## config.mk

```make
export PLATFORM = ihp-sg13g2
export DESIGN_NAME = uart_rx_frame
export DESIGN_NICKNAME = d
export VERILOG_FILES = /design/src/rtl/uart_rx_frame.sv
export SDC_FILE = /design/constraint.sdc
export NUM_CORES = 1
export LEC_CHECK = 0
export ABC_AREA = 1
export BUFFER_PORTS_ARGS = -buffer_cell sg13g2_buf_2
export CORE_MARGIN = 35
export CORE_UTILIZATION = 30
export CTS_CLUSTER_DIAMETER = 120
export DETAILED_ROUTE_END_ITERATION = 7
export SLEW_MARGIN = 0
export SYNTH_ARGS = -nofsm -noshare
export SYNTH_HDL_FRONTEND = slang
export SYNTH_SLANG_ARGS = --single-unit
```

## constraint.sdc

```tcl
create_clock -name rx_clk -period 1.1 [get_ports rx_clk]
set_input_delay 0.22 -clock rx_clk [delete_from_list [all_inputs] [get_ports rx_clk]]
set_output_delay 0.22 -clock rx_clk [all_outputs]
set_load 0.005 [all_outputs]
```

## src/rtl/uart_rx_frame.sv

```systemverilog
// 8N1 serial receiver with a 2-flop input synchroniser, registered byte/strobe outputs and a PC-advance pulse.
// Optional even-parity (8E1) support is enabled by defining UART_RX_PARITY_EN.
//
// state   | meaning
// IDLE    | line idle, waiting for a low on rx_s
// START   | confirming the start bit at its mid-point
// DATA    | sampling DATA_W data bits, LSB first
// PARITY  | sampling the parity bit (UART_RX_PARITY_EN only)
// STOP    | sampling the stop bit; commit byte or flag an error
// CLEANUP | one cycle that produces rx_PC_E
module uart_rx_frame #(
  parameter int CLKS_PER_BIT = 87,
  parameter int DATA_W       = 8
) (
  input  logic              rx_clk,
  input  logic              rst_n,
  input  logic              rx_reset,
  input  logic              rx_serial,
  output logic [DATA_W-1:0] rx_data,
  output logic              rx_done,
  output logic              rx_PC_E,
  output logic              rx_busy,
`ifdef UART_RX_PARITY_EN
  output logic              parity_err,
`endif
  output logic              frame_err
);

  localparam int CNT_W = $clog2(CLKS_PER_BIT);
  localparam int IDX_W = (DATA_W > 1) ? $clog2(DATA_W) : 1;
  localparam logic [CNT_W-1:0] CNT_LAST = CNT_W'(CLKS_PER_BIT - 1);
  localparam logic [CNT_W-1:0] CNT_MID  = CNT_W'((CLKS_PER_BIT - 1) / 2);
  localparam logic [IDX_W-1:0] IDX_LAST = IDX_W'(DATA_W - 1);

  typedef enum logic [2:0] {
    IDLE    = 3'd0,
    START   = 3'd1,
    DATA    = 3'd2,
`ifdef UART_RX_PARITY_EN
    PARITY  = 3'd3,
`endif
    STOP    = 3'd4,
    CLEANUP = 3'd5
  } state_t;

  state_t             state_q, state_d;
  logic [CNT_W-1:0]   clk_cnt_q, clk_cnt_d;
  logic [IDX_W-1:0]   bit_idx_q, bit_idx_d;
  logic [DATA_W-1:0]  shift_q, shift_d;
  logic [DATA_W-1:0]  data_q, data_d;
  logic               done_q, done_d;
  logic               pce_q, pce_d;
  logic               ferr_q, ferr_d;
  logic               sync1_q, sync2_q;
  logic               rx_s;
`ifdef UART_RX_PARITY_EN
  logic               par_q, par_d;
  logic               perr_q, perr_d;
`endif

  assign rx_s = sync2_q;

  always_comb begin
    state_d   = state_q;
    clk_cnt_d = clk_cnt_q;
    bit_idx_d = bit_idx_q;
    shift_d   = shift_q;
    data_d    = data_q;
    done_d    = 1'b0;
    pce_d     = 1'b0;
    ferr_d    = 1'b0;
`ifdef UART_RX_PARITY_EN
    par_d     = par_q;
    perr_d    = 1'b0;
`endif
    if (rx_reset) begin
      state_d   = IDLE;
      clk_cnt_d = '0;
      bit_idx_d = '0;
    end else begin
      case (state_q)
        IDLE: begin
          clk_cnt_d = '0;
          bit_idx_d = '0;
          if (!rx_s) state_d = START;
        end
        START: begin
          if (clk_cnt_q == CNT_MID) begin
            clk_cnt_d = '0;
            bit_idx_d = '0;
            state_d   = rx_s ? IDLE : DATA;
          end else begin
            clk_cnt_d = clk_cnt_q + CNT_W'(1);
          end
        end
        DATA: begin
          if (clk_cnt_q == CNT_LAST) begin
            clk_cnt_d          = '0;
            shift_d[bit_idx_q] = rx_s;
            if (bit_idx_q == IDX_LAST) begin
              bit_idx_d = '0;
`ifdef UART_RX_PARITY_EN
              state_d   = PARITY;
`else
              state_d   = STOP;
`endif
            end else begin
              bit_idx_d = bit_idx_q + IDX_W'(1);
            end
          end else begin
            clk_cnt_d = clk_cnt_q + CNT_W'(1);
          end
        end
`ifdef UART_RX_PARITY_EN
        PARITY: begin
          if (clk_cnt_q == CNT_LAST) begin
            clk_cnt_d = '0;
            par_d     = rx_s;
            state_d   = STOP;
          end else begin
            clk_cnt_d = clk_cnt_q + CNT_W'(1);
          end
        end
`endif
        STOP: begin
          if (clk_cnt_q == CNT_LAST) begin
            clk_cnt_d = '0;
            state_d   = IDLE;
            if (!rx_s) begin
              ferr_d = 1'b1;
`ifdef UART_RX_PARITY_EN
            end else if (^{shift_q, par_q}) begin
              perr_d = 1'b1;
`endif
            end else begin
              data_d  = shift_q;
              done_d  = 1'b1;
              state_d = CLEANUP;
            end
          end else begin
            clk_cnt_d = clk_cnt_q + CNT_W'(1);
          end
        end
        CLEANUP: begin
          pce_d   = 1'b1;
          state_d = IDLE;
        end
        default: state_d = IDLE;
      endcase
    end
  end

  always_ff @(posedge rx_clk or negedge rst_n) begin
    if (!rst_n) begin
      state_q   <= IDLE;
      clk_cnt_q <= '0;
      bit_idx_q <= '0;
      shift_q   <= '0;
      data_q    <= '0;
      done_q    <= 1'b0;
      pce_q     <= 1'b0;
      ferr_q    <= 1'b0;
      sync1_q   <= 1'b1;
      sync2_q   <= 1'b1;
`ifdef UART_RX_PARITY_EN
      par_q     <= 1'b0;
      perr_q    <= 1'b0;
`endif
    end else begin
      state_q   <= state_d;
      clk_cnt_q <= clk_cnt_d;
      bit_idx_q <= bit_idx_d;
      shift_q   <= shift_d;
      data_q    <= data_d;
      done_q    <= done_d;
      pce_q     <= pce_d;
      ferr_q    <= ferr_d;
      sync1_q   <= rx_reset ? 1'b1 : rx_serial;
      sync2_q   <= rx_reset ? 1'b1 : sync1_q;
`ifdef UART_RX_PARITY_EN
      par_q     <= par_d;
      perr_q    <= perr_d;
`endif
    end
  end

  assign rx_data   = data_q;
  assign rx_done   = done_q;
  assign rx_PC_E   = pce_q;
  assign frame_err = ferr_q;
  assign rx_busy   = (state_q != IDLE);
`ifdef UART_RX_PARITY_EN
  assign parity_err = perr_q;
`endif

endmodule

```

## ihp-sg13g2_excerpts/config.mk

```make
# From ihp-sg13g2/config.mk (excerpt)
# A value set with ?= is a default, which the design's own settings replace.
export DONT_USE_CELLS += \
sg13g2_lgcp_1 \
sg13g2_sighold \
sg13g2_slgcp_1 \
sg13g2_dfrbp_2
export IO_PLACER_V ?= Metal2
export IO_PLACER_H ?= Metal3
export CORE_MARGIN ?= 17.5
export PLACE_DENSITY ?= 0.65
export MIN_ROUTING_LAYER    ?= Metal2
export MAX_ROUTING_LAYER    ?= Metal5
```

## ihp-sg13g2_excerpts/tech.lef

```lef
# From ihp-sg13g2/lef/sg13g2_tech.lef (excerpt)
LAYER Metal1
  TYPE ROUTING ;
  DIRECTION HORIZONTAL ;
  PITCH 0.42 ;
  WIDTH 0.16 ;
END Metal1
LAYER Metal2
  TYPE ROUTING ;
  DIRECTION VERTICAL ;
  PITCH 0.48 ;
  WIDTH 0.20 ;
END Metal2
LAYER Metal3
  TYPE ROUTING ;
  DIRECTION HORIZONTAL ;
  PITCH 0.42 ;
  WIDTH 0.20 ;
END Metal3
LAYER Metal4
  TYPE ROUTING ;
  DIRECTION VERTICAL ;
  PITCH 0.48 ;
  WIDTH 0.20 ;
END Metal4
LAYER Metal5
  TYPE ROUTING ;
  DIRECTION HORIZONTAL ;
  PITCH 0.42 ;
  WIDTH 0.20 ;
END Metal5
# From ihp-sg13g2/lef/sg13g2_stdcell.lef (excerpt)
SITE CoreSite
  CLASS CORE ;
  SIZE 0.48 BY 3.78 ;
END CoreSite
```

## ihp-sg13g2_excerpts/setRC.tcl

```tcl
# From ihp-sg13g2/setRC.tcl (excerpt)
# Resistance in kohm and capacitance in pF, per um of wire. Final timing uses extracted values instead.
set_layer_rc -layer Metal2 -resistance 2.53519E-03 -capacitance 1.69121E-04
set_layer_rc -layer Metal3 -resistance 1.54329E-03 -capacitance 1.82832E-04
set_layer_rc -layer Metal4 -resistance 6.31424E-04 -capacitance 1.66454E-04
set_layer_rc -layer Metal5 -resistance 6.84051E-04 -capacitance 8.57431E-05
set_wire_rc -signal -resistance 2.07259E-03 -capacitance 1.73072E-04
set_wire_rc -clock -resistance 2.48603E-03 -capacitance 1.44812E-04
```

## ihp-sg13g2_excerpts/cells.lib

```liberty
/* Parts of the Liberty data used for synthesis and timing (excerpt, values as in the source). It
   holds, for a selection of cell families, the type with the most total area after synthesis of run
   1. It also covers part of the worst setup path after synthesis of run 1. Delay tables are given
   for some arcs of that path, cut to the rows and columns near its slews and loads. Of an arc's
   conditions, only those that set its delay on the path are kept. The other tables are samples, cut
   to their first index points. Everything else is left out. */
/* ihp-sg13g2/lib/sg13g2_stdcell_typ_1p20V_25C.lib */
library (sg13g2_stdcell_typ_1p20V_25C) {
  delay_model : table_lookup;
  capacitive_load_unit (1,pf);
  leakage_power_unit : "1pW";
  time_unit : "1ns";
  voltage_unit : "1V";
  nom_temperature : 25;
  nom_voltage : 1.2;
  operating_conditions (sg13g2_stdcell_typ_1p20V_25C) {
    process : 1;
    temperature : 25;
    voltage : 1.2;
  }
  power_lut_template (POWER_7x7ds1) {
    variable_1 : input_transition_time;
    variable_2 : total_output_net_capacitance;
  }
  lu_table_template (TIMING_DELAY_7x7ds1) {
    variable_1 : input_net_transition;
    variable_2 : total_output_net_capacitance;
  }
  power_lut_template (passive_POWER_7x1ds1) {
    variable_1 : input_transition_time;
  }
  cell (sg13g2_buf_8) {
    area : 23.5872;
    pin (X) {
      direction : "output";
      function : "A";
      max_capacitance : 2.4;
      timing () {
        related_pin : "A";
        timing_sense : positive_unate;
        timing_type : combinational;
        cell_rise (TIMING_DELAY_7x7ds1) {
          index_1 ("0.0186, 0.0966, 0.174");
          index_2 ("0.001, 0.1872, 0.312");
          values ( \
            "0.0558704, 0.128711, 0.172578", \
            "0.0936785, 0.167695, 0.211413", \
            "0.118276, 0.194256, 0.23788" \
          );
        }
      }
    }
    pin (A) {
      direction : "input";
      capacitance : 0.00856578;
      rise_capacitance : 0.00870885;
      fall_capacitance : 0.00842272;
    }
  }
  cell (sg13g2_dfrbpq_1) {
    area : 48.9888;
    cell_leakage_power : 510.516;
    pin (Q) {
      direction : "output";
      function : "IQ";
      max_capacitance : 0.3;
      timing () {
        related_pin : "CLK";
        timing_sense : non_unate;
        timing_type : rising_edge;
        cell_rise (TIMING_DELAY_7x7ds1) {
          index_1 ("0.0186, 0.0966");
          index_2 ("0.001, 0.0234");
          values ( \
            "0.156312, 0.221556", \
            "0.193883, 0.259702" \
          );
        }
      }
    }
    pin (CLK) {
      direction : "input";
      capacitance : 0.00276968;
      rise_capacitance : 0.00296935;
      fall_capacitance : 0.00253673;
      internal_power () {
        rise_power (passive_POWER_7x1ds1) {
          index_1 ("0.0186, 0.0966, 0.174");
          values ( \
            "0.0110468, 0.0106605, 0.0106869" \
          );
        }
      }
    }
    pin (D) {
      direction : "input";
      capacitance : 0.00141962;
      rise_capacitance : 0.00140953;
      fall_capacitance : 0.00142972;
    }
    pin (RESET_B) {
      direction : "input";
      capacitance : 0.00508666;
      rise_capacitance : 0.00509659;
      fall_capacitance : 0.00507838;
    }
    ff (IQ,IQN) {
      clear : "RESET_B'";
      clocked_on : "CLK";
      next_state : "D";
    }
  }
  cell (sg13g2_inv_1) {
    area : 5.4432;
    cell_leakage_power : 63.0032;
    pin (Y) {
      direction : "output";
      function : "!(A)";
      max_capacitance : 0.3;
      timing () {
        related_pin : "A";
        timing_sense : negative_unate;
        timing_type : combinational;
        cell_fall (TIMING_DELAY_7x7ds1) {
          index_1 ("0.0186, 0.0966");
          index_2 ("0.001, 0.0234");
          values ( \
            "0.0198838, 0.0721482", \
            "0.0396842, 0.11785" \
          );
        }
      }
    }
    pin (A) {
      direction : "input";
      capacitance : 0.00286745;
      rise_capacitance : 0.0029192;
      fall_capacitance : 0.00281571;
    }
  }
  cell (sg13g2_mux2_1) {
    area : 18.144;
    cell_leakage_power : 246.339;
    pin (X) {
      direction : "output";
      function : "(!S*A0)+(S*A1)";
      max_capacitance : 0.3;
      timing () {
        related_pin : "S";
        timing_sense : negative_unate;
        timing_type : combinational;
        when : "(A0 * !A1)";
        cell_fall (TIMING_DELAY_7x7ds1) {
          index_1 ("0.0186, 0.0966");
          index_2 ("0.001, 0.0234");
          values ( \
            "0.138607, 0.204684", \
            "0.171992, 0.237997" \
          );
        }
      }
    }
    pin (A0) {
      direction : "input";
      capacitance : 0.00278055;
      rise_capacitance : 0.00282301;
      fall_capacitance : 0.00273808;
    }
    pin (A1) {
      direction : "input";
      capacitance : 0.00288461;
      rise_capacitance : 0.0029269;
      fall_capacitance : 0.00284232;
    }
    pin (S) {
      direction : "input";
      capacitance : 0.00505031;
      rise_capacitance : 0.00509659;
      fall_capacitance : 0.00500403;
    }
  }
  cell (sg13g2_nand2_1) {
    area : 7.2576;
    cell_leakage_power : 81.2456;
    pin (Y) {
      direction : "output";
      function : "!(A*B)";
      max_capacitance : 0.3;
      timing () {
        related_pin : "A";
        timing_sense : negative_unate;
        timing_type : combinational;
        cell_fall (TIMING_DELAY_7x7ds1) {
          index_1 ("0.0186, 0.0966");
          index_2 ("0.001, 0.0234, 0.039");
          values ( \
            "0.0301493, 0.124142, 0.187883", \
            "0.0529312, 0.165599, 0.230177" \
          );
        }
      }
    }
    pin (A) {
      direction : "input";
      capacitance : 0.00288593;
      rise_capacitance : 0.00292764;
      fall_capacitance : 0.00284422;
    }
    pin (B) {
      direction : "input";
      capacitance : 0.00297812;
      rise_capacitance : 0.00309603;
      fall_capacitance : 0.0028602;
    }
  }
  cell (sg13g2_nor2_1) {
    area : 7.2576;
    cell_leakage_power : 82.9235;
    pin (Y) {
      direction : "output";
      function : "!(A+B)";
      max_capacitance : 0.3;
      internal_power () {
        related_pin : "B";
        rise_power (POWER_7x7ds1) {
          index_1 ("0.0186, 0.0966, 0.174");
          index_2 ("0.001, 0.0234");
          values ( \
            "0.00214703, 0.00254861", \
            "0.00206685, 0.00230515", \
            "0.00221496, 0.00228389" \
          );
        }
      }
    }
    pin (A) {
      direction : "input";
      capacitance : 0.00304068;
      rise_capacitance : 0.00301218;
      fall_capacitance : 0.00306918;
    }
    pin (B) {
      direction : "input";
      capacitance : 0.00291906;
      rise_capacitance : 0.00299277;
      fall_capacitance : 0.00284534;
    }
  }
  cell (sg13g2_nor2_2) {
    area : 10.8864;
    pin (Y) {
      direction : "output";
      function : "!(A+B)";
      max_capacitance : 0.3;
      timing () {
        related_pin : "B";
        timing_sense : negative_unate;
        timing_type : combinational;
        cell_rise (TIMING_DELAY_7x7ds1) {
          index_1 ("0.0186, 0.0966, 0.174, 0.3294");
          index_2 ("0.001, 0.0234");
          values ( \
            "0.0310609, 0.0993172", \
            "0.0515849, 0.133242", \
            "0.062146, 0.161613", \
            "0.0767924, 0.204997" \
          );
        }
      }
    }
    pin (A) {
      direction : "input";
      capacitance : 0.00580332;
      rise_capacitance : 0.0057576;
      fall_capacitance : 0.00584904;
    }
    pin (B) {
      direction : "input";
      capacitance : 0.00560432;
      rise_capacitance : 0.00575112;
      fall_capacitance : 0.00545751;
    }
  }
}
```

### Word level (Yosys, flattened, before mapping)

Cells that the tools add are included.

* reductions and logical operators: 10
* bitwise gates (word level): 1
* div/mod/pow operators: 0
* mux-type cells: 33
* shifts and indexed selects: 0
* order comparisons: 2
* add/subtract/negate cells: 2
* equal/unequal tests: 12
* multiply operators: 0

Operators with widths (count)
* 3-bit two-way mux: 11
* 7-bit two-way mux: 3
* 7-bit case mux with 3 select lines: 1
* 3-bit != test, second input constant: 5
* 1-bit two-way mux: 13
* 3-bit case mux with 4 select lines: 1
* 3-bit equality test, second input constant: 3
* 3-bit case mux with 3 select lines: 1
* 8-bit bitwise mux: 1
* 4-bit nonzero test: 2
* 7-bit by 1-bit adder with 7-bit output, second input constant: 1
* 7-bit by 6-bit equality test with 1-bit output, second input constant: 1
* 7-bit equality test, second input constant: 1
* 3-bit AND reduction: 2
* 5-bit AND reduction: 1
* 3-bit by 4-bit less-than comparator with 1-bit output, second input constant: 1
* 4-bit AND reduction: 1
* 3-bit by 1-bit adder with 3-bit output, second input constant: 1
* 1-bit demux with 3-bit select: 1
* 3-bit by 1-bit equality test with 1-bit output, second input constant: 1
* 3-bit by 2-bit equality test with 1-bit output, second input constant: 1
* 3-bit by 1-bit >= comparator with 1-bit output, second input constant: 1
* 3-bit logical NOT: 1
* 3-bit nonzero test: 1
* 4 further kinds: 4

* memories kept: 0
* output and inout bits: 12
* bits in writable memories: 0
* latch bits: 0
* memory bits (read-only): 0
* word-level logic and storage cells: 70
* bits in registers: 34
* bits of input ports: 4

### Longest topological paths before layout

Gate-level depths: netlist of run 1.

* word-level depth: 5
* mapped depth: 10
* depth with buffers taken out: 10

### Worst setup path before layout of run 1

OpenSTA, ideal clock, no wires.

* path kind: reg-to-reg
* start point: register state_q[2]
* end point: register data_q[0] (netlist: rx_data[0])
* clock period less this slack: 954 ps
* data arrival time: 833 ps
* data required time: 978 ps
* path slack: 146 ps
* stages on the path, launching flop included: 9
* buffers on the path: 1
* library setup time: 122 ps
* cell sequence: dfrbpq_1 > inv_1 > nor2_2 > nand2_1 > inv_1 > nand3_1 > nor2_2 > buf_8 > mux2_1

* word-level cells in the longest chain between the ends: 2

RTL lines
* start: declaration: line 46 `state_t state_q, state_d;`
* start signal: assignment: line 170 `state_q <= state_d;`
* 3-bit equality test: line 81 `case (state_q)`
* 4-bit AND reduction (no source line)
* end signal: assignment: line 174 `data_q <= data_d;`
* end: declaration: line 50 `logic [DATA_W-1:0] data_q, data_d;`

No other way between the ends.
A chain may end at the register's enable or synchronous reset.

### Final worst setup path of run 1

* start point: register state_q[2]
* end point: register data_q[1] (netlist: rx_data[1])

Same word-level chain as after synthesis.

### Use of the excerpt's cells after synthesis of run 1

Instances and area
* dfrbpq_1: count 34, area of all instances 1665.6 um^2
* nor2_1: count 44, area of all instances 319.3 um^2
* nand2_1: count 35, area of all instances 254.0 um^2
* mux2_1: count 8, area of all instances 145.2 um^2
* inv_1: count 19, area of all instances 103.4 um^2
* nor2_2: count 7, area of all instances 76.2 um^2
* buf_8: count 1, area of all instances 23.6 um^2
* types not in the excerpt (13): count 48, area of all instances 451.8 um^2
* total: count 196, area of all instances 3039.1 um^2

### Cell delays on the worst setup path before layout of run 1

OpenSTA, ideal clock, no wires.

* path kind: reg-to-reg
* launch clock arrival: 0.0000 ns

Arcs
* dfrbpq_1: pins CLK -> Q, edge in and out rise -> rise, input slew 0.0000 ns, fanout 3, output load 0.0144 pF, cell delay 0.1864 ns
* inv_1: pins A -> Y, edge in and out rise -> fall, input slew 0.0687 ns, fanout 1, output load 0.0055 pF, cell delay 0.0463 ns
* nor2_2: pins B -> Y, edge in and out fall -> rise, input slew 0.0326 ns, fanout 3, output load 0.0081 pF, cell delay 0.0573 ns
* nand2_1: pins A -> Y, edge in and out rise -> fall, input slew 0.0549 ns, fanout 1, output load 0.0028 pF, cell delay 0.0491 ns
* inv_1: pins A -> Y, edge in and out fall -> rise, input slew 0.0356 ns, fanout 2, output load 0.0087 pF, cell delay 0.0485 ns
* nand3_1: pins A -> Y, edge in and out rise -> fall, input slew 0.0460 ns, fanout 3, output load 0.0112 pF, cell delay 0.1164 ns
* nor2_2: pins B -> Y, edge in and out fall -> rise, input slew 0.1173 ns, fanout 1, output load 0.0087 pF, cell delay 0.0841 ns
* buf_8: pins A -> X, edge in and out rise -> rise, input slew 0.0700 ns, fanout 9, output load 0.0422 pF, cell delay 0.0971 ns
* mux2_1: pins S -> X, edge in and out rise -> fall, input slew 0.0364 ns, fanout 1, output load 0.0014 pF, cell delay 0.1475 ns

* data arrival time: 0.8327 ns
* data required time: 0.9783 ns
* path slack: 0.1456 ns

==> results of run 1 <==
## final cells by class
cell class	instances	share of cell area, %
Timing Repair Buffer	35	8.72
Sequential cell	34	47.6
Multi-Input combinational cell	139	35.6
Inverter	21	3.46
Clock inverter	6	0.928
Clock buffer	9	3.71
## stage by stage
stage	std cells	total power (W)
after floorplan	196	0.00193
after global placement	224	0.00203
after detailed placement	224	0.00203
after CTS	240	0.00266
after global routing	244	0.00277
final	244	0.00266
## placed cells by master (no fill, tap or decap), drive strengths merged
| master | netlist | final |
|---|---|---|
| mux2 | 8 | 8 |
| o21ai | 5 | 5 |
| inv | 21 | 27 |
| dfrbpq | 34 | 34 |
| xnor2 | 1 | 1 |
| nor3 | 8 | 8 |
| nor2 | 51 | 51 |
| nand4 | 1 | 1 |
| nand3 | 9 | 9 |
| nor2b | 4 | 4 |
| a21oi | 11 | 11 |
| buf | 2 | 44 |
| nand2b | 3 | 3 |
| nand2 | 38 | 38 |
## state kept, by name, summed over array words and instances, names as in the netlist
name       flops
frame_err      1
rx_data        8
sync1_q        1
clk_cnt_q      7
rx_s           1
shift_q        8
rx_done        1
bit_idx_q      3
state_q        3
rx_PC_E        1
## synth_stat cells, types with 3 or more instances
cell type	n
nand2b_1	3
o21ai_1	5
mux2_1	8
dfrbpq_1	34
inv_1	19
nand2_1	35
nor2_1	44
nor2b_1	3
a21oi_1	11
nor2_2	7
nand3_1	9
nand2_2	3
nor3_1	8
## how the worst max path moves through the flow
stage,slack (ns),depth (start not counted),startpoint,to
global route,-0.01,8,clk_cnt_q[3],state_q[1]
floorplan,0.15,8,state_q[2],rx_data[0]
CTS,0.01,7,clk_cnt_q[1],bit_idx_q[2]
finish,0.08,8,state_q[2],rx_data[1]
global placement,-0.001,8,rx_reset,shift_q[0]
detailed placement,-0.02,8,rx_reset,shift_q[5]
## power groups by stage
stage               sequential (W)  clock [W]  combinational, W
global placement           0.00177          0          0.000257
floorplan                  0.00177          0          0.000167
global route               0.00175   0.000705          0.000312
detailed placement         0.00177          0          0.000263
finish                     0.00175   0.000626          0.000277
CTS                        0.00175   0.000649          0.000264
## cells by family after synthesis
| group | after synthesis | synth area share, % |
|---|---|---|
| and+or+nand+nor | 114 | 30.1 |
| buffers and inverters | 23 | 5.07 |
| xor gates and xnor gates | 1 | 0.478 |
| AOI/OAI and AO/OA | 16 | 4.78 |
| DFF | 34 | 54.8 |
| muxes | 8 | 4.78 |
## routing by layer
metal / global-route usage [%] / vias up / routed length [um]
Metal5: 0 / - / 9
Metal3: 3.95 / 17 / 2240
Metal2: 6.70 / 623 / 2960
Metal1: - / 744 / -
Metal4: 0 / 2 / 100
## worst max-delay path: cells and delay by family (launching register included)
kind                   cells  cell delay (ns)
muxes                      1             0.16
and+or+nand+nor            4             0.34
DFF                        1             0.20
buffers and inverters      3             0.20
## repair_timing
| item | in CTS | in global routing |
|---|---|---|
| gates cloned | 0 | 0 |
| pin swaps | 0 | 3 |
| setup endpoints to repair | 1 | 24 |
| gates resized for setup | 0 | 11 |
| endpoints found under the hold margin | 0 | 0 |
| setup buffers | 1 | 4 |
==> impl_results.md, run 1 <==
- Status: finished clean
- Root Driver: buf_4
- Drt first pass iters: 4
- Yosys cell types: 20
- Gr ovfl total: 0
- Worst-Margin Slew: 0.237 ns
- Worst R2R Start: state_q[2]
- Hold Path Origin: rx_serial
- Max Cap Viol: 0
- Fill count: 623
- Setup TNS: 0 ns
- Final worst slack: around 0.08 ns
- Routed WL: 5.31 mm
- Seq pwr share: 66.0%
- Port Buf Inserts: 15
- Post-synth top area share: 54.8%
- Final min period: 1.02 ns
- Gate Count Post-Synth: 196
- Vias per inst: 5.68
- HPWL after detailed placement: 3.94 mm
- Switching power share of the total: 19.2%
- Pwr dens: 755 nW/um^2
- I/O Pins: 16
- CP Max Fanout: 8
- Internal power: 0.00214 W
- Antenna viol nets, final: 0
- Tap cells: 0
- Reg clk slew, reported paths: 0.04 ns
- Hold slack: roughly 0.099 ns
- Hold buffer count at cts: 0
- Leakage power: 382 nW
- Clock sink count: 34
- Fraction of layout cells with a size suffix above 1: about a fifth
- Area growth syn-to-layout: 15.8%
- Peak supply drop: ~4.5 mV
- Row count: 25
- Die W: between 150 and 200 um
- Critical path, cell by cell: inv_1 > nor2_2 > nand2_1 > inv_1 > nand3_1 > nor2_2 > buf_8 > mux2_1
- Crit-path max cell delay: 0.20 ns
- Area of the multi-input gates: 1250 um^2
- Kind of end point of the critical path: register
- Avg Synthesized Cell Area: 15.5 um^2
- Switching pwr: 0.000511 W
- Synth area leader: dfrbpq_1
- Setup crit start kind: register
- CTS buffer count: 9
- Worst hold path endpoint: sync1_q
- DP Area: around 3300 um^2
- H-tree depth: 3
- Netlist Area Pre-Place: 3040 um^2
- Largest net degree at the start of global routing: 9
- Full die area: between 20000 and 30000 um^2
- R2r endpoint: rx_data[1]
- Crit-path slowest cell: dfrbpq_2
- Reg2Reg Setup Slack: about 0.078 ns
- Number of global-route vias before repair: 1370
- Unrepaired setup endpoints after global routing: yes
- Post-route DRC: 0
- Seq/Total Area, Yosys: between 50% and 60%
- Pins over their slew limit: 0
- Fin crit share: just over 90%
- CP arrival: about 1.1 ns
- Ant diodes: 0
- Clock Skews: 0.00572 ns
- GR Util All Layers: ~2.6%
- Clock Power Share: approximately a quarter
- Hold Fails Final Rpt: 0
- Register Area: 1670 um^2
- Final setup violation count: 0
- CORE AREA: 9480 um^2
- Post-Layout Inst Area: 3520 um^2
- DRT iter0 DRCs: slightly above 50
- # nets final: 244
- Hold Path Depth: 2
- Reg2reg path depth: 8
- Max Root-Sink Buffers: 2
- Seq cells post-synth: 34
- Post-synth net total: 200
- Top_reg_cell synth: dfrbpq_1
- Routability congestion estimate: 0.472
- Effective utilization at floorplan: 32.1%
- Worst min path class: input port to register
- Die height: 171 um
- Slew margin rel.: 90.5%
- Layout Utilization: a little under two fifths
- Via count: 1386
- Ys Warns: 1
- WS Path Type: register to register
- WP data required: 1.21 ns
- Fmax: 0.979 GHz
- Comb power frac: 10.4%
- Antenna violations before repair: 0
- Synth area leaders: dfrbpq_1 (55%), nor2_1 (11%), nand2_1 (8.4%)
- Pins over their fanout limit: 0
- CTS tree: built
- Drt wl/cell: around 22 um
- Place WS: -0.0231 ns
- Worst-Skew Late Latency: 0.22 ns
- First-pass GRT wire length: 8.42 mm
Note: power is estimated with default switching activity, not from simulation.
==> run 2, diff against run 1 <==
--- a/config.mk
+++ b/config.mk
@@ -7,10 +7,13 @@
 export LEC_CHECK = 0
 export ABC_AREA = 1
 export BUFFER_PORTS_ARGS = -buffer_cell sg13g2_buf_2
+export CELL_PAD_IN_SITES_DETAIL_PLACEMENT = 1
+export CELL_PAD_IN_SITES_GLOBAL_PLACEMENT = 1
 export CORE_MARGIN = 35
 export CORE_UTILIZATION = 30
 export CTS_CLUSTER_DIAMETER = 120
 export DETAILED_ROUTE_END_ITERATION = 7
+export PLACE_DENSITY_LB_ADDON = 0.1
 export SLEW_MARGIN = 0
 export SYNTH_ARGS = -nofsm -noshare
 export SYNTH_HDL_FRONTEND = slang
==> impl_results.md, run 2 (synthesized netlist as in run 1, its figures left out) <==
- Die height: 171 um (unchanged)
- Worst-Skew Late Latency: 0.23 ns (about the same)
- Pwr dens: 724 nW/um^2 (-4.2%)
- Largest net degree at the start of global routing: 9 (unchanged)
- Area growth syn-to-layout: 23.3%
- Fin crit share: 93.5% (+0.56 points)
- CP arrival: 1.14 ns (about the same)
- Pins over their fanout limit: 0 (unchanged)
- Status: finished clean
- Worst min path class: input port to register
- Buf/Inv on CP: 3 (unchanged)
- CORE AREA: 9480 um^2 (unchanged)
- I/O Pins: 16 (unchanged)
- Reg2Reg Setup Slack: 0.07 ns (about the same)
- Pins over their slew limit: 0 (unchanged)
- Hold buffer count at cts: 0 (unchanged)
- Gr ovfl total: 0 (unchanged)
- Row count: 25 (unchanged)
- Most common cell after layout, fill and taps aside: nor2_1
- Root Driver: buf_4
- Crit-path slowest cell: dfrbpq_2
- Leakage power: 346 nW (-9.4%)
- Placed instance count: 241 (+7.6%)
- Wire length on Metal4: 8 um (-92%)
- Number of global-route vias before repair: 1576 (+15%)
- Metal2 WL: 3.55 mm (+20%)
- Effective utilization at floorplan: 32.1% (unchanged)
- WS Path Type: register to register
- Final min period: 1.03 ns (+0.00614 ns)
- Max Cap Viol: 0 (unchanged)
- CTS tree: built
- Metal3 WL: 2.71 mm (+21%)
- Ant diodes: 0 (unchanged)
- Unrepaired setup endpoints after global routing: yes
- Drt first pass iters: 4 (unchanged)
- Tap cells: 0 (unchanged)
- Clock Skews: 0.00680 ns (+0.00108 ns)
- CP Max Fanout: 8 (unchanged)
- Clock sink count: 34 (unchanged)
- Post-route DRC: 0 (unchanged)
- Antenna violations before repair: 0 (unchanged)
- Via count: 1427 (+3.0%)
- Place WS: -0.0484 ns (-0.0253 ns)
- Crit-path max cell delay: 0.21 ns (about the same)
- Worst-Margin Slew: 0.236 ns (-0.00171 ns)
- HPWL after detailed placement: 4.77 mm (+21%)
- Fmax: 0.973 GHz (-0.60%)
- Drt wl/cell: 23.6 um (+8.3%)
- Critical path, cell by cell: inv_1 > nor2_2 > nand2_1 > inv_1 > nand3_1 > nor2_2 > buf_8 > mux2_1
- Final worst slack: 0.0720 ns (-0.00614 ns)
- Routability congestion estimate: 0.480 (+1.7%)
- First-pass GRT wire length: 9.59 mm (+14%)
- CTS buffer count: 9 (unchanged)
- Fill count: 708 (+14%)
- DRT iter0 DRCs: 48 (-5.9%)
- Crit path max-delay family: simple AND/OR/NAND/NOR gates
- Final setup violation count: 0 (unchanged)
- Vias per inst: 5.36 (-5.6%)
- Full die area: 29100 um^2 (unchanged)
- # nets final: 266 (+9.0%)
- Slew margin rel.: 90.6% (about the same)
- Final Power: 0.00271 W (+2.1%)
- GR Util All Layers: 2.99% (+0.40 points)
- Peak supply drop: 6.05 mV (+33%)
- H-tree depth: 3 (unchanged)
- Setup crit start kind: register
- Antenna viol nets, final: 0 (unchanged)
- Hold Fails Final Rpt: 0 (unchanged)
- Die W: 171 um (unchanged)
- WP data required: 1.21 ns (about the same)
- Routed WL: 6.27 mm (+18%)
- Reg clk slew, reported paths: 0.04 ns (about the same)
- Most frequent cells in the layout: nor2_1 (38), buf_1 (33), nand2_1 (30), dfrbpq_1 (30), inv_1 (25)
- Port Buf Inserts: 15 (unchanged)
- Fraction of layout cells with a size suffix above 1: 24.4% (+3.5 points)
- Layout Utilization: 39.5% (+2.4 points)
- Max Root-Sink Buffers: 2 (unchanged)
- Kind of end point of the critical path: register
- Fin cells: 266 (+9.0%)
- Hold slack: 0.0981 ns (-0.00113 ns)
==> run 2: final cells by class <==
| class | instances | area [um^2] | area share [%] |
|---|---|---|---|
| Clock inverter | 6 | 32.7 | 0.871 |
| Inverter | 21 | 122 | 3.24 |
| Multi-Input combinational cell | 139 | 1280 | 34.3 |
| Timing Repair Buffer | 57 | 506 | 13.5 |
| Sequential cell | 34 | 1670 | 44.6 |
| Clock buffer | 9 | 131 | 3.49 |
==> run 2: through the flow <==
stage | area (um^2) | setup TNS, ns
finish | 3750 | 0
global route | 3750 | -0.00980
CTS | 3620 | 0
detailed placement | 3430 | -0.204
global placement | 3430 | -0.0802
floorplan | 3040 | 0
==> run 2: final timing paths <==
check / startpoint / endpoint / cells past startpoint
worst max register to register: state_q[2] / rx_data[5] / 8
worst min register to register: sync1_q / rx_s / 1
worst min-delay path: rx_serial / sync1_q / 2
worst max-delay path: state_q[2] / rx_data[5] / 8
max in group asynchronous: rst_n / bit_idx_q[2] / 2
min in group asynchronous: rst_n / sync1_q / 1
==> run 2: repair_timing <==
action                                  CTS  global route
pin swaps                                 0             3
endpoints found under the setup margin    8            22
gates cloned                              0             0
resized for setup                         3            18
setup buffers                             1             9
==> run 2: report_power, final <==
| group | total [W] | switching (W) | internal, W |
|---|---|---|---|
| Sequential | 0.00175 | 0.0000225 | 0.00173 |
| Combinational | 0.000331 | 0.000200 | 0.000131 |
| Clock | 0.000630 | 0.000314 | 0.000316 |
| Total | 0.00271 | 0.000536 | 0.00218 |
==> run 2: layer usage <==
metal   GRT usage, %  up-vias  part of all wire (%)
Metal2          7.26      642                    57
Metal5             0        -                     0
Metal1             -      783                     -
Metal3          4.94        2                    43
Metal4             0        0                  0.13
==> run 2: worst reg2reg max path: stages, from the launching register on <==
cell	delay [ns]
dfrbpq_2	0.21
inv_1	0.04
nor2_2	0.05
nand2_1	0.06
inv_1	0.05
nand3_1	0.12
nor2_2	0.11
buf_8	0.11
mux2_1	0.16
==> run 3, diff against run 2 <==
==> constraint.sdc (replaced) <==
create_clock -name rx_clk -period 1.1 [get_ports rx_clk]
set_input_delay 0.055 -clock rx_clk [delete_from_list [all_inputs] [get_ports rx_clk]]
set_output_delay 0.055 -clock rx_clk [all_outputs]
set_load 0.005 [all_outputs]
==> impl_results.md, run 3 (synthesized netlist as in run 1, its figures left out) <==
- Status: finished clean
- CP arrival: 1.12 ns (-0.02 ns)
- Die height: 171 um (unchanged)
- GR Util All Layers: 2.91% (-0.081 points)
- Worst-Skew Late Latency: 0.22 ns (about the same)
- Effective utilization at floorplan: 32.1% (unchanged)
- CP Max Fanout: 6 (-2)
- Full die area: 29100 um^2 (unchanged)
- Root Driver: buf_4
- H-tree depth: 3 (unchanged)
- Clock sink count: 34 (unchanged)
- Layout Utilization: 38.6% (-0.96 points)
- Slew margin rel.: 90.1% (-0.51 points)
- Worst R2R Start: state_q[2]
- Vias per inst: 5.38 (+0.22%)
- WS Path Type: input port to register
- Metal4 Usage GRT: 0% (unchanged)
- Max Root-Sink Buffers: 2 (unchanged)
- # nets final: 255 (-4.1%)
- HPWL after detailed placement: 4.60 mm (-3.5%)
- Routed WL: 5.86 mm (-6.4%)
- Drt first pass iters: 4 (unchanged)
- Ant diodes: 0 (unchanged)
- Pins over their slew limit: 0 (unchanged)
- Drt wl/cell: 23.0 um (-2.4%)
- Largest net degree at the start of global routing: 9 (unchanged)
- Final min period: 1.03 ns (-0.00116 ns)
- Area growth syn-to-layout: 20.4%
- Kind of end point of the critical path: register
- Register Area: 1680 um^2 (+0.33%)
- Pwr dens: 727 nW/um^2 (+0.50%)
- Via count: 1371 (-3.9%)
- Tap cells: 0 (unchanged)
- Antenna viol nets, final: 0 (unchanged)
- Die W: 171 um (unchanged)
- Place WS: 0.0175 ns (+0.0660 ns)
- Final worst slack: 0.0732 ns (+0.00116 ns)
- CORE AREA: 9480 um^2 (unchanged)
- Clock Skews: 0.00630 ns (-0.000500 ns)
- Final setup violation count: 0 (unchanged)
- Leakage power: 352 nW (+1.6%)
- Reg clk slew, reported paths: 0.04 ns (about the same)
- Max Cap Viol: 0 (unchanged)
- Hold Fails Final Rpt: 0 (unchanged)
- Most common cell after layout, fill and taps aside: nor2_1
- DP Area: 3340 um^2 (-2.4%)
- Port Buf Inserts: 15 (unchanged)
- First-pass GRT wire length: 9.37 mm (-2.3%)
- Pins over their fanout limit: 0 (unchanged)
- Post-route DRC: 0 (unchanged)
- Hold slack: 0.0687 ns (-0.0294 ns)
- DRT iter0 DRCs: 65 (+35%)
- Worst min path class: input port to asynchronous set/reset pin
- Most crowded layer after global routing: Metal2
- I/O Pins: 16 (unchanged)
- Row count: 25 (unchanged)
- Most frequent cells in the layout: nor2_1 (34), nand2_1 (32), dfrbpq_1 (27)
- CTS tree: built
- Final Power: 0.00266 W (-1.9%)
- Peak supply drop: 5.16 mV (-15%)
- Metal3 Track Usage GR: 4.66% (-0.29 points)
- Fill count: 705 (-0.42%)
- Routability congestion estimate: 0.483 (+0.60%)
- WP data required: 1.19 ns (-0.02 ns)
- CTS buffer count: 9 (unchanged)
- Fmax: 0.974 GHz (+0.11%)
- Antenna violations before repair: 0 (unchanged)
- Post-Layout Inst Area: 3660 um^2 (-2.4%)
- Fraction of layout cells with a size suffix above 1: 24.7% (+0.27 points)
- Setup crit start kind: input port
- CP startpoint: rx_reset
- Number of global-route vias before repair: 1517 (-3.7%)
- Gr ovfl total: 0 (unchanged)
- Worst-Margin Slew: 0.249 ns (+0.0129 ns)
- Fin crit share: 93.3% (-0.11 points)
- GR Util Metal2: 7.26% (unchanged)
- Area of the multi-input gates: 1270 um^2 (-0.99%)
-- run 3: worst paths after layout --
kind / end / slack [ns] / depth (start not counted)
max in group asynchronous: bit_idx_q[2] / 0.71 / 2
min: clk_cnt_q[0] / 0.07 / 1
min reg2reg: rx_s / 0.27 / 1
max: bit_idx_q[0] / 0.07 / 11
max reg2reg: rx_data[0] / 0.09 / 8
min in group rx_clk: rx_s / 0.27 / 1
-- run 3: metal layers --
layer,up-vias,share of wire [%],wire length [um]
Metal3,4,43,2540
Metal1,762,-,-
Metal2,605,56,3310
Metal4,0,0.39,23
Metal5,-,0,0
-- run 3: timing repair --
action	CTS	global route
hold buffers	3	0
setup endpoints to repair	0	27
hold endpoints to repair	2	0
setup buffers	0	3
resized for setup	0	25
-- run 3: power by group --
group | total (W) | internal (W) | switching (W)
sequential | 0.00176 | 0.00173 | 0.0000253
clock | 0.000625 | 0.000316 | 0.000309
combinational | 0.000280 | 0.000106 | 0.000174
total | 0.00266 | 0.00215 | 0.000508
-- run 3: stage by stage --
| stage | instances | setup TNS (ns) |
|---|---|---|
| after floorplan | 196 | 0 |
| after global placement | 234 | 0 |
| after detailed placement | 234 | 0 |
| after CTS | 252 | 0 |
| after global routing | 255 | -0.0324 |
| final | 255 | 0 |
-- run 3: critical path, stage by stage --
cell and delay, ns:
dlygate4sd3_1 0.35, buf_4 0.11, inv_4 0.04, nand3_1 0.04, buf_4 0.11, inv_1 0.04, nand2_1 0.05, nand2_2 0.07
nor2b_2 0.12, nand2_1 0.07, o21ai_1 0.05
-- run 3: final cells by class --
type	count	area share, %
Sequential cell	34	45.9
Multi-Input combinational cell	139	34.8
Timing Repair Buffer	46	11.5
Clock buffer	9	3.57
Inverter	21	3.37
Clock inverter	6	0.893
